**src/rtl/fetch_ctrl_pkg.sv**
```systemverilog
// fetch_ctrl_pkg: instruction codes and FSM state shared by the fetch stage
package fetch_ctrl_pkg;
   localparam logic [3:0] IHALT   = 4'h0;
   localparam logic [3:0] INOP    = 4'h1;
   localparam logic [3:0] IRRMOVQ = 4'h2;
   localparam logic [3:0] IIRMOVQ = 4'h3;
   localparam logic [3:0] IRMMOVQ = 4'h4;
   localparam logic [3:0] IMRMOVQ = 4'h5;
   localparam logic [3:0] IOPQ    = 4'h6;
   localparam logic [3:0] IJXX    = 4'h7;
   localparam logic [3:0] ICALL   = 4'h8;
   localparam logic [3:0] IRET    = 4'h9;
   localparam logic [3:0] IPUSHQ  = 4'hA;
   localparam logic [3:0] IPOPQ   = 4'hB;
   localparam logic [3:0] RNONE   = 4'hF;
   typedef enum logic [1:0] {IDLE, FETCH, DONE} state_t;
endpackage

```
**src/rtl/fetch_ctrl_ilen_decode.sv**
```systemverilog
// ilen_decode: instruction layout and byte length from icode
module ilen_decode
   import fetch_ctrl_pkg::*;
(
   input  logic [3:0] icode,
   output logic       need_regids,
   output logic       need_valC,
   output logic       instr_valid,
   output logic [3:0] length
);
   assign need_regids = icode inside {IRRMOVQ, IIRMOVQ, IRMMOVQ, IMRMOVQ, IOPQ, IPUSHQ, IPOPQ};
   assign need_valC   = icode inside {IIRMOVQ, IRMMOVQ, IMRMOVQ, IJXX, ICALL};
   assign instr_valid = icode <= IPOPQ;
   assign length      = !instr_valid ? 4'd1 : 4'd1 + (need_regids ? 4'd1 : 4'd0) + (need_valC ? 4'd8 : 4'd0);
endmodule

```
**src/rtl/fetch_ctrl.sv**
```systemverilog
// fetch_ctrl: byte-serial instruction fetch FSM with decode and imem range check
module fetch_ctrl
   import fetch_ctrl_pkg::*;
#(
   parameter int IMEM_SIZE = 1024
) (
   input  logic        clk_i,
   input  logic        rst_i,
   input  logic        start_i,
   input  logic [63:0] pc_i,
   output logic        mem_req_o,
   output logic [63:0] mem_addr_o,
   input  logic        mem_ack_i,
   input  logic [7:0]  mem_data_i,
   output logic        out_valid_o,
   input  logic        out_ready_i,
   output logic [3:0]  icode_o,
   output logic [3:0]  ifunc_o,
   output logic [3:0]  rA_o,
   output logic [3:0]  rB_o,
   output logic [63:0] valC_o,
   output logic [63:0] valP_o,
   output logic        instr_valid_o,
   output logic        imem_error_o,
   output logic        busy_o
);
   localparam logic [63:0] LIMIT = 64'(IMEM_SIZE);
   state_t      state;
   logic [63:0] pc;
   logic [3:0]  idx;
   logic [3:0]  dec_icode;
   logic [3:0]  dec_len;
   logic [2:0]  vidx;
   logic [63:0] next_addr;
   logic        dec_regids, dec_valc, dec_valid;
   // byte 0 decodes straight off the bus; later bytes use the captured icode
   assign dec_icode = (idx == 4'd0) ? mem_data_i[7:4] : icode_o;
   assign vidx = idx[2:0] - (dec_regids ? 3'd2 : 3'd1);
   assign next_addr = mem_addr_o + 64'd1;
   assign busy_o = state != IDLE;
   assign out_valid_o = state == DONE;
   ilen_decode u_dec (
      .icode       (dec_icode),
      .need_regids (dec_regids),
      .need_valC   (dec_valc),
      .instr_valid (dec_valid),
      .length      (dec_len)
   );
   always_ff @(posedge clk_i or posedge rst_i) begin
      if (rst_i) begin
         state <= IDLE;
         pc <= '0;
         idx <= '0;
         mem_req_o <= 1'b0;
         mem_addr_o <= '0;
         icode_o <= '0;
         ifunc_o <= '0;
         rA_o <= RNONE;
         rB_o <= RNONE;
         valC_o <= '0;
         valP_o <= '0;
         instr_valid_o <= 1'b1;
         imem_error_o <= 1'b0;
      end else begin
         case (state)
            IDLE: if (start_i) begin
               pc <= pc_i;
               idx <= '0;
               mem_addr_o <= pc_i;
               icode_o <= '0;
               ifunc_o <= '0;
               rA_o <= RNONE;
               rB_o <= RNONE;
               valC_o <= '0;
               valP_o <= '0;
               instr_valid_o <= 1'b1;
               imem_error_o <= pc_i >= LIMIT;
               mem_req_o <= pc_i < LIMIT;
               state <= (pc_i >= LIMIT) ? DONE : FETCH;
            end
            FETCH: if (mem_ack_i) begin
               if (idx == 4'd0) begin
                  icode_o <= mem_data_i[7:4];
                  ifunc_o <= mem_data_i[3:0];
                  instr_valid_o <= dec_valid;
                  valP_o <= pc + 64'(dec_len);
               end else if (idx == 4'd1 && dec_regids) begin
                  rA_o <= mem_data_i[7:4];
                  rB_o <= mem_data_i[3:0];
               end else if (dec_valc) begin
                  valC_o <= valC_o | (64'(mem_data_i) << {vidx, 3'b000});
               end
               // a following byte past the end of imem ends the fetch with an error
               if (idx + 4'd1 == dec_len) begin
                  mem_req_o <= 1'b0;
                  state <= DONE;
               end else if (next_addr >= LIMIT) begin
                  mem_req_o <= 1'b0;
                  imem_error_o <= 1'b1;
                  state <= DONE;
               end else begin
                  idx <= idx + 4'd1;
                  mem_addr_o <= next_addr;
               end
            end
            DONE: if (out_ready_i) state <= IDLE;
            default: state <= IDLE;
         endcase
      end
   end
endmodule

```
**config.mk**
```make
export PLATFORM = asap7
export DESIGN_NAME = fetch_ctrl
export DESIGN_NICKNAME = d
export VERILOG_FILES = /design/src/rtl/fetch_ctrl_pkg.sv /design/src/rtl/fetch_ctrl_ilen_decode.sv /design/src/rtl/fetch_ctrl.sv
export SDC_FILE = /design/constraint.sdc
export NUM_CORES = 1
export LEC_CHECK = 0
export ABC_AREA = 1
export BUFFER_PORTS_ARGS = -buffer_cell BUFx2_ASAP7_75t_R
export CORE_MARGIN = 1.2
export CORE_UTILIZATION = 38
export CORNER = BC
export CTS_CLUSTER_DIAMETER = 5
export DETAILED_ROUTE_END_ITERATION = 10
export SLEW_MARGIN = 20
export SYNTH_ARGS = -nofsm -noshare
export SYNTH_HDL_FRONTEND = slang
export SYNTH_SLANG_ARGS = --single-unit
```
**constraint.sdc**
```tcl
# times in ps, capacitances in fF
create_clock -name clk_i -period 760 [get_ports clk_i]
set_input_delay 114 -clock clk_i [delete_from_list [all_inputs] [get_ports clk_i]]
set_output_delay 114 -clock clk_i [all_outputs]
set_load 1 [all_outputs]
```
==> metrics.txt, run 1 <==
Simple-Gate Fraction of Synth Area=28.3%; cell repeated most along the worst path=NOR2x1; Yosys top cell by area=DFFASRHQNx1; Clock transition at path regs=~9.3 ps; Leak=0.151 uW; synthesized area=approximately 260 um^2; Initial Util=between 30% and 40%; # diodes=0; CTS buffer count=a little under 50; largest family of logic cells by synthesized area=simple AND/OR/NAND/NOR gates; critical path fanouts, max=13; total global routing overflow=0; Critical Path, Cell by Cell=AND4x1 > NOR2x1 > AO21x1 > OAI21x1 > NOR2x1 > NOR2x1 > AO21x1 > NOR2x1 > FAx1 > NOR2x1 > NAND2x1 > NOR2x1 > AND2x2 > NAND2x1 > NOR2x1 > NAND2x1 > NOR2x1 > AND2x2 > NAND2x1 > NOR2x1 > AND3x1 > AND2x2 > OAI21x1 > OAI21x1; post-synthesis adder-cell area fraction=less than 1%; minimum clock period=between 500 and 600 ps; syn_area_per_cell=approximately 0.13 um^2; cell area power density=between 6000 and 7000 nW/um^2; post-cts repair resize count=0; clk buf depth=3; post-route ant nets=0; Slew HR=10.9%; post-layout instance area=roughly 310 um^2; post-synthesis async set-or-reset flop share=between 90% and 100%; final core utilization=47.2%; Total Die Area=roughly 800 um^2; Worst Max-Slew Pin Slew=285 ps; DR WL/cell=2.52 um; hold_buf cts=0; gr usage total=a little over a tenth; status=finished, final reports clean; Final Max Slew Viols=0; YS warnings=1; Cell Area, Placed=292 um^2; Yosys cell types=35; Peak supply drop=about 2800 uV; CTS sink cnt=approximately 280; period utilisation layout=roughly four fifths; Top FF cell, synth=DFFASRHQNx1; Logic pwr share=~25%; Post-synth top cells=422 x INVx1, 329 x NOR2x1, 281 x DFFASRHQNx1, 277 x NAND2x1, 120 x AO21x1; most frequent cell after synthesis=INVx1; Setup Fix Bufs, Post-CTS=0; Final setup viols=0; DRT iter0 DRCs=approximately 360; drt drc=0; xor/xnor cell area share of the yosys netlist=around 1.5%; Die Ht=about 28 um; Fmax achieved=about 1.7 GHz; Setup TNS=0 ps; worst skew pair latency=76 ps; CTS tree=done; Psw=between 700 and 800 uW; CTS root buf=BUFx8; First-pass DRT Iterations=4; Ports=290; pin count of the biggest net entering global routing=120; Worst path max stage delay=between 70 and 80 ps; post-synthesis compound-gate area fraction=between 10% and 20%; Hold WS=about 38 ps; share of the synthesized area in the top cell type=about two fifths; number of cells produced by synthesis=roughly 2,000; crit path kind=reg -> reg; sequential fraction of design power=roughly 28%; PortBufs=289; Hold Crit Class=reg -> reg; MaxCap Viol Count=0; core area=approximately 670 um^2; endpoints failing hold=0; DP HPWL=between 5000 and 6000 um; share of layout cells above drive strength 1=18.7%; nets=between 2,000 and 3,000; register area share after synthesis=roughly 41%; Clk pwr share=46.4%; #FFs+latches synth=between 200 and 300; Setup crit end kind=flop; Horiz. Die Dim=about 28 um; htree depth=2; DR vias=approximately 20,000; type of origin of the critical path=flop; Worst EP arrival=around 660 ps; main area contributors after synthesis=DFFASRHQNx1 41%, NOR2x1 11%, NAND2x1 9.4%; vias in the first global route=between 15,000 and 20,000; switching part of the total=around 35%; row cnt=95; WP data required=821 ps; Area growth, synth to finish=22.2%; clock skew=9.40 ps; drt total wl=between 7000 and 8000 um; first-pass GRT wire length=10,600 um; vias per cell=between 6 and 7; Pint=1410 uW; Routability Congestion=0.595; RSZ-0062 raised after global routing=false; slowest CP cell=DFFASRHQNx1
kinds of logic after synthesis:
family	after synthesis
AO/OA/AOI/OAI	423
XOR/XNOR	24
adder cells (fa/ha/maj)	1
buffers and inverters	510
flip-flops	281
other	1
AND/OR/NAND/NOR	799
path summary, 6_finish.rpt:
kind,slack (ps),to,cells past startpoint,from
min in group asynchronous,48,valC_o[19],2,rst_i
max in group asynchronous,573,rB_o[1],3,rst_i
hold reg to reg,38,mem_addr_o[62],1,mem_addr_o[62]
hold / removal,38,mem_addr_o[62],1,mem_addr_o[62]
setup / recovery,163,valP_o[50],24,idx[1]
setup reg to reg,163,valP_o[50],24,idx[1]
metrics by stage:
step | setup slack [ps] | power, uW | cells
after global placement | 186 | 1170 | 2770
after global routing | 138 | 2260 | 2865
after CTS | 170 | 2190 | 2859
after detailed placement | 175 | 1170 | 2770
final | 163 | 2190 | 2865
after floorplan | 251 | 1050 | 2319
flip-flops by register name, summed over array words and instances (netlist names):
name,flops
idx,4
valC_o,64
instr_valid_o,1
imem_error_o,1
pc,64
valP_o,64
icode_o,4
ifunc_o,4
rA_o,4
rB_o,4
mem_addr_o,64
state,2
mem_req_o,1
routing by layer:
metal	wire length [um]	GRT usage [%]	vias to the layer above
M1	-	-	7229
M2	2560	23.4	11100
M3	3730	23.0	1198
M4	729	2.94	215
M5	185	1.73	2
M6	0	0	0
M7	0	0	-
worst max-delay path: cells and delay by family (launching register included):
kind                       cells  cell delay (ps)
and+or+nand+nor               18              389
AOI/OAI and AO/OA              5               90
adders and majority gates      1               27
DFF                            1               70
cell type report:
class	instances	area, um^2
timing repair buffer	303	23.4
tap	238	6.94
sequential	281	107
fill	3591	351
multi-input combinational	1247	126
inverter	426	18.8
clock inverter	22	2.77
clock buffer	67	18.2
tie	281	12.3
placed cells by master, fill, tap and decap left out, types with 8 or more instances in the layout:
master / n
INVx1: 420
NOR2x1: 328
BUFx2: 292
DFFASRHQNx1: 281
TIEHIx1: 281
NAND2x1: 277
AO21x1: 120
AOI21x1: 109
OAI22x1: 93
AND3x1: 77
OAI21x1: 54
BUFx16f: 47
AND2x2: 43
AO32x1: 25
XOR2x2: 21
AND5x1: 18
BUFx8: 16
NAND3x1: 15
AND4x1: 15
INVx3: 9
NAND2x2: 8
power by group through the flow:
stage                     Sequential (uW)  Clock, uW  Combinational [uW]
after floorplan                       593          0                 453
after global placement                628          0                 539
after detailed placement              630          0                 541
after CTS                             623       1020                 543
after global routing                  628       1050                 578
final                                 622       1020                 550
(Power assumes the default switching activity.)
==> run 2, diff against run 1 <==
==> constraint.sdc (replaced) <==
# times in ps, capacitances in fF
create_clock -name clk_i -period 575 [get_ports clk_i]
set_input_delay 86.25 -clock clk_i [delete_from_list [all_inputs] [get_ports clk_i]]
set_output_delay 86.25 -clock clk_i [all_outputs]
set_load 1 [all_outputs]
==> metrics.txt, run 2 (same netlist as run 1, synthesis figures left out) <==
hold_buf cts=0 (unchanged); CTS buffer count=51 (+4.1%); Horiz. Die Dim=28.4 um (unchanged); highest routed layer=M5; sequential fraction of design power=28.2% (-0.2 points); Setup crit end kind=flop; critical path fanouts, max=10 (-3); period utilisation layout=95.6% (+17 points); drt total wl=7280 um (+1.0%); Final Max Slew Viols=0 (unchanged); RSZ-0062 raised after global routing=false; PortBufs=289 (unchanged); Setup crit start=idx[3]; row cnt=95 (unchanged); M4 routed WL=785 um (+7.7%); DR vias=19,700 (-0.14%); Pint=1860 uW (+32%); routed wl M3=3760 um (+0.86%); share of layout cells above drive strength 1=19.0% (+0.33 points); Initial Util=38.7% (unchanged); Slew HR=12.1% (+1.2 points); first-pass GRT wire length=10,800 um (+1.7%); worst skew pair latency=77 ps (about the same); Peak supply drop=4370 uV (+59%); most frequent cells in the layout=420 x INVx1, 328 x NOR2x1, 292 x BUFx2, 281 x DFFASRHQNx1, 281 x TIEHIx1; Setup TNS=0 ps (unchanged); type of origin of the critical path=flop; setup ws final=25.4 ps (-138 ps); R2R Path Start=idx[3]; pin count of the biggest net entering global routing=120 (unchanged); Routability Congestion=0.603 (+1.3%); crit path kind=reg -> reg; Total Die Area=809 um^2 (unchanged); MaxCap Viol Count=0 (unchanged); CTS root buf=BUFx8; Final setup viols=0 (unchanged); Psw=1050 uW (+35%); Hold Crit Class=in -> async; Clock transition at path regs=8 ps (about the same); Logic pwr share=24.8% (-0.3 points); # fillers=3,554 (-1.0%); nets=2,673 (+0.22%); Worst Max-Slew Pin Slew=281 ps (-3.96 ps); switching part of the total=36.0% (+0.59 points); DR WL/cell=2.54 um (+0.75%); endpoints failing hold=0 (unchanged); worst slack, placed=19.2 ps (-156 ps); wire length on M2=2540 um (-0.90%); cell area power density=9230 nW/um^2 (+33%); vias in the first global route=18,200 (+1.6%); Clk pwr share=47.0% (+0.6 points); # diodes=0 (unchanged); Worst EP arrival=603 ps (-56 ps); vias per cell=6.85 (-0.39%); htree depth=2 (unchanged); clock skew=9.50 ps (+0.0936 ps); clk buf depth=3 (unchanged); Area growth, synth to finish=22.4%; Fmax achieved=1.82 GHz (+8.6%); placed cells=2,779 (+0.32%); Ports=290 (unchanged); drt drc=0 (unchanged); DP HPWL=5770 um (+1.0%); DRT iter0 DRCs=347 (-4.4%); total global routing overflow=0 (unchanged); Leak=0.151 uW (+0.20%); WP data required=628 ps (-194 ps); minimum clock period=550 ps (-47.4 ps); core area=666 um^2 (unchanged); Hold WS=17.9 ps (-20.1 ps); First-pass DRT Iterations=6 (+2); CTS sink cnt=281 (unchanged); CTS tree=done; most common cell after layout, fill and taps aside=INVx1; gr usage total=10.7% (+0.17 points); Die Ht=28.4 um (unchanged); total power=2910 uW (+33%); post-route insts no fill=2,872 (+0.24%); post-route ant nets=0 (unchanged); status=finished, final reports clean
==> run 2: cell types whose count changed in the layout (fill, tap and decap cells not counted), moves of 2 or more <==
cell	delta
BUFx8	-8
BUFx3	+7
INVx5	+4
CKINVDCx5p33	+2
BUFx10	-2
==> run 2: area by class of cell <==
type	instances	area, um^2	share of cell area (%)
inverter	426	18.8	5.95
clock inverter	29	3.86	1.22
timing repair buffer	307	23.2	7.36
tie	281	12.3	3.90
clock buffer	63	17.9	5.66
sequential	281	107	33.8
tap	238	6.94	2.20
multi-input combinational	1247	126	39.9
==> run 2: path summary, 6_finish.rpt <==
kind	end	slack (ps)	cells after the start
setup / recovery	valP_o[53]	25	23
hold / removal	pc[16]	18	2
setup reg to reg	valP_o[53]	25	23
hold reg to reg	rA_o[2]	38	1
max in group asynchronous	rB_o[1]	429	3
min in group clk_i	pc[48]	25	2
==> run 2: worst max-delay path, stage by stage, from the launching register on <==
cell and delay, ps:
DFFASRHQNx1 51, AND4x2 44, NOR2x1 12, AO21x1 26
OAI21x1 21, NOR2x1 12, NOR2x1 21, AO21x1 23
NOR2x1 15, FAx1 28, NOR2x1 19, NAND2x1 19
NOR2x1 12, AND2x2 21, NAND2x1 16, NOR2x1 20
NAND2x2 19, NOR2x1 19, AND2x2 23, NAND2x1 14
NOR2x1 24, AND2x2 30, AND3x1 19, OAI22x1 11
==> run 2: timing repair <==
item | 4_1_cts | 5_1_grt
gates resized for setup | 0 | 3
setup buffers | 0 | 0
setup endpoints to repair | 0 | 11
==> run 2: power by group through the flow <==
stage	Clock [uW]	Sequential, uW	Combinational, uW
floorplan	0	783	599
global placement	0	828	715
detailed placement	0	830	719
CTS	1370	822	721
global route	1410	828	760
finish	1370	820	723
==> run 2: stage by stage <==
stage	utilization, %	instance area, um^2
final	47.3	315
after global routing	47.3	315
after CTS	47.3	315
after detailed placement	44.0	293
after global placement	44.0	293
after floorplan	-	270
==> run 2: layer usage <==
layer	global-route usage, %	up-vias
M6	0	0
M3	23.4	1195
M2	23.5	11000
M7	0	-
M5	1.78	0
M4	3.31	212
M1	-	7242
==> run 3, diff against run 2 <==
--- a/config.mk
+++ b/config.mk
@@ -5,8 +5,8 @@
 export SDC_FILE = /design/constraint.sdc
 export NUM_CORES = 1
 export LEC_CHECK = 0
-export ABC_AREA = 1
 export BUFFER_PORTS_ARGS = -buffer_cell BUFx2_ASAP7_75t_R
+export CORE_ASPECT_RATIO = 0.6
 export CORE_MARGIN = 1.2
 export CORE_UTILIZATION = 38
 export CORNER = BC
==> metrics.txt, run 3 <==
Worst Max-Slew Pin Slew=269 ps (-12.3 ps); Routability Congestion=0.634 (+5.3%); Final setup viols=0 (unchanged); worst skew pair latency=71 ps (-5 ps); first-pass GRT wire length=9880 um (-8.3%); register area share after synthesis=47.7% (+6.4 points); post-route insts no fill=2,271 (-21%); Yosys cell types=42 (+20%); crit path kind=reg -> reg; RSZ-0062 raised after global routing=false; DR vias=18,100 (-7.8%); row cnt=68 (-28%); Initial Util=39.0% (+0.29 points); Critical Path, Cell by Cell=AND4x2 > NOR2x1 > AO21x1 > NOR2x1 > AO21x1 > INVx1 > AO21x1 > NOR2x1 > FAx1 > OR5x1 > OR5x1 > OR3x1 > OR3x2 > OR4x1 > OR4x1 > OR3x1 > OR2x2 > XNOR2x2 > OAI22x1; vias in the first global route=15,400 (-15%); Setup TNS=0 ps (unchanged); number of cells produced by synthesis=1,533 (-25%); most frequent cell after synthesis=DFFASRHQNx1; First-pass DRT Iterations=4 (-2); CTS buffer count=38 (-25%); Setup crit end kind=flop; Worst EP arrival=609 ps (+7 ps); Worst path max stage delay=49 ps (-3 ps); gr usage total=11.1% (+0.42 points); CP bufs+invs=1 (+1); setup ws final=17.5 ps (-7.90 ps); CTS tree=done; synthesized area=223 um^2 (-13%); core area=573 um^2 (-14%); Hold Crit Class=in -> async; # diodes=0 (unchanged); slowest CP cell=OR5x1; critical path fanouts, max=6 (-4); Total Die Area=713 um^2 (-12%); R2R Path Start=idx[0]; MaxCap Viol Count=0 (unchanged); #FFs+latches synth=281 (unchanged); pin count of the biggest net entering global routing=82 (-32%); share of layout cells above drive strength 1=32.1% (+13 points); Setup Fix Bufs, Post-CTS=0 (unchanged); type of origin of the critical path=flop; CP top delay family=simple AND/OR/NAND/NOR gates; Clock transition at path regs=9 ps (about the same); Area growth, synth to finish=22.6%; placed cells=2,198 (-21%); most frequent cells in the layout=291 x BUFx2, 281 x DFFASRHQNx1, 281 x TIEHIx1, 246 x INVx1, 120 x OA21x2; most common cell after layout, fill and taps aside=BUFx2; DP HPWL=5140 um (-11%); clock skew=7.94 ps (-1.56 ps); endpoints failing hold=0 (unchanged); YS warnings=1 (unchanged); FF/Latch Area=107 um^2 (unchanged); main area contributors after synthesis=DFFASRHQNx1 48%, OA21x2 5.5%, INVx1 4.8%; DR WL/cell=3.01 um (+19%); nets=2,149 (-20%); # fillers=2,971 (-16%); total global routing overflow=0 (unchanged); CTS root buf=BUFx8; Setup crit start=idx[0]; cell area power density=12,200 nW/um^2 (+32%); drt drc=0 (unchanged); htree depth=2 (unchanged); Leak=0.138 uW (-8.6%); clk buf depth=3 (unchanged); CTS sink cnt=281 (unchanged); period utilisation layout=97.0% (+1.4 points); Slew HR=16.0% (+3.9 points); DRT iter0 DRCs=430 (+24%); Ports=290 (unchanged); Peak supply drop=3030 uV (-31%); post-synthesis async set-or-reset flop share=100% (unchanged); Fmax achieved=1.79 GHz (-1.4%); WP data required=627 ps (about the same); Yosys top cell by area=DFFASRHQNx1; multi-input logic area=97.4 um^2 (-23%); PortBufs=289 (unchanged); drt total wl=6830 um (-6.2%); status=finished, final reports clean; share of the synthesized area in the top cell type=47.7% (+6.4 points); Die Ht=21.2 um (-26%); post-route ant nets=0 (unchanged); Post-synth top cells=281 x DFFASRHQNx1, 247 x INVx1, 120 x OA21x2, 93 x NAND2x1, 87 x BUFx2; Horiz. Die Dim=33.7 um (+18%); vias per cell=7.99 (+17%); syn_area_per_cell=0.146 um^2 (+15%); minimum clock period=558 ps (+7.90 ps); Final Max Slew Viols=0 (unchanged); worst slack, placed=10.1 ps (-9.13 ps); Top FF cell, synth=DFFASRHQNx1
run 3: changes by cell type after synthesis, moves of 83 or more:
cell     change
OA21x2     +113
AO21x1      -86
OR3x1       +83
NOR2x1     -301
INVx1      -175
NAND2x1    -184
run 3: routing by layer:
metal / vias up / track usage [%] / share of wire, % / wire [um]
M1: 6134 / - / - / -
M2: 10100 / 28.2 / 40 / 2720
M3: 1567 / 18.2 / 40 / 2750
M4: 337 / 5.43 / 15 / 992
M5: 0 / 3.63 / 5.3 / 363
M6: 0 / 0 / 0 / 0
M7: - / 0 / 0 / 0
run 3: area by class of cell:
type / instances / area share (%)
Clock buffer: 49 / 4.93
Clock inverter: 20 / 1.33
Inverter: 247 / 3.97
Multi-Input combinational cell: 905 / 35.6
Sequential cell: 281 / 38.9
Tap cell: 171 / 1.82
Tie cell: 281 / 4.49
Timing Repair Buffer: 317 / 8.90
run 3: what timing repair did:
item | CTS | global route
gates resized for setup | 0 | 2
setup endpoints to repair | 0 | 1
hold buffers | 0 | 0
run 3: logic make-up after synthesis:
| kind of cell | Yosys count | synth area share, % |
|---|---|---|
| AO/OA/AOI/OAI | 395 | 20.8 |
| flip-flops | 281 | 47.7 |
| other | 1 | 0.0196 |
| AND/OR/NAND/NOR | 463 | 19.5 |
| adder cells (fa/ha/maj) | 1 | 0.0914 |
| XOR/XNOR | 45 | 3.23 |
| buffers and inverters | 347 | 8.71 |
run 3: final timing paths:
kind,endpoint,slack (ps),cells after the start
hold reg to reg,valP_o[21],39,1
setup reg to reg,valP_o[63],17,19
hold / removal,valC_o[37],22,2
max in group asynchronous,valP_o[15],418,4
min in group clk_i,pc[7],32,2
setup / recovery,valP_o[63],17,19
run 3: report_power, final:
group / internal (uW) / switching (uW) / total (uW)
Combinational: 550 / 536 / 1090
Clock: 684 / 402 / 1090
Sequential: 863 / 293 / 1160
run 3: stage by stage:
step	utilization [%]	hold slack, ps	cell area, um^2	total power [uW]
after floorplan	-	36.9	236	1980
after global placement	44.6	38.5	256	2230
after detailed placement	44.6	38.4	256	2240
after CTS	47.6	23.8	273	3320
after global routing	47.7	18.6	274	3430
final	47.7	21.6	274	3330
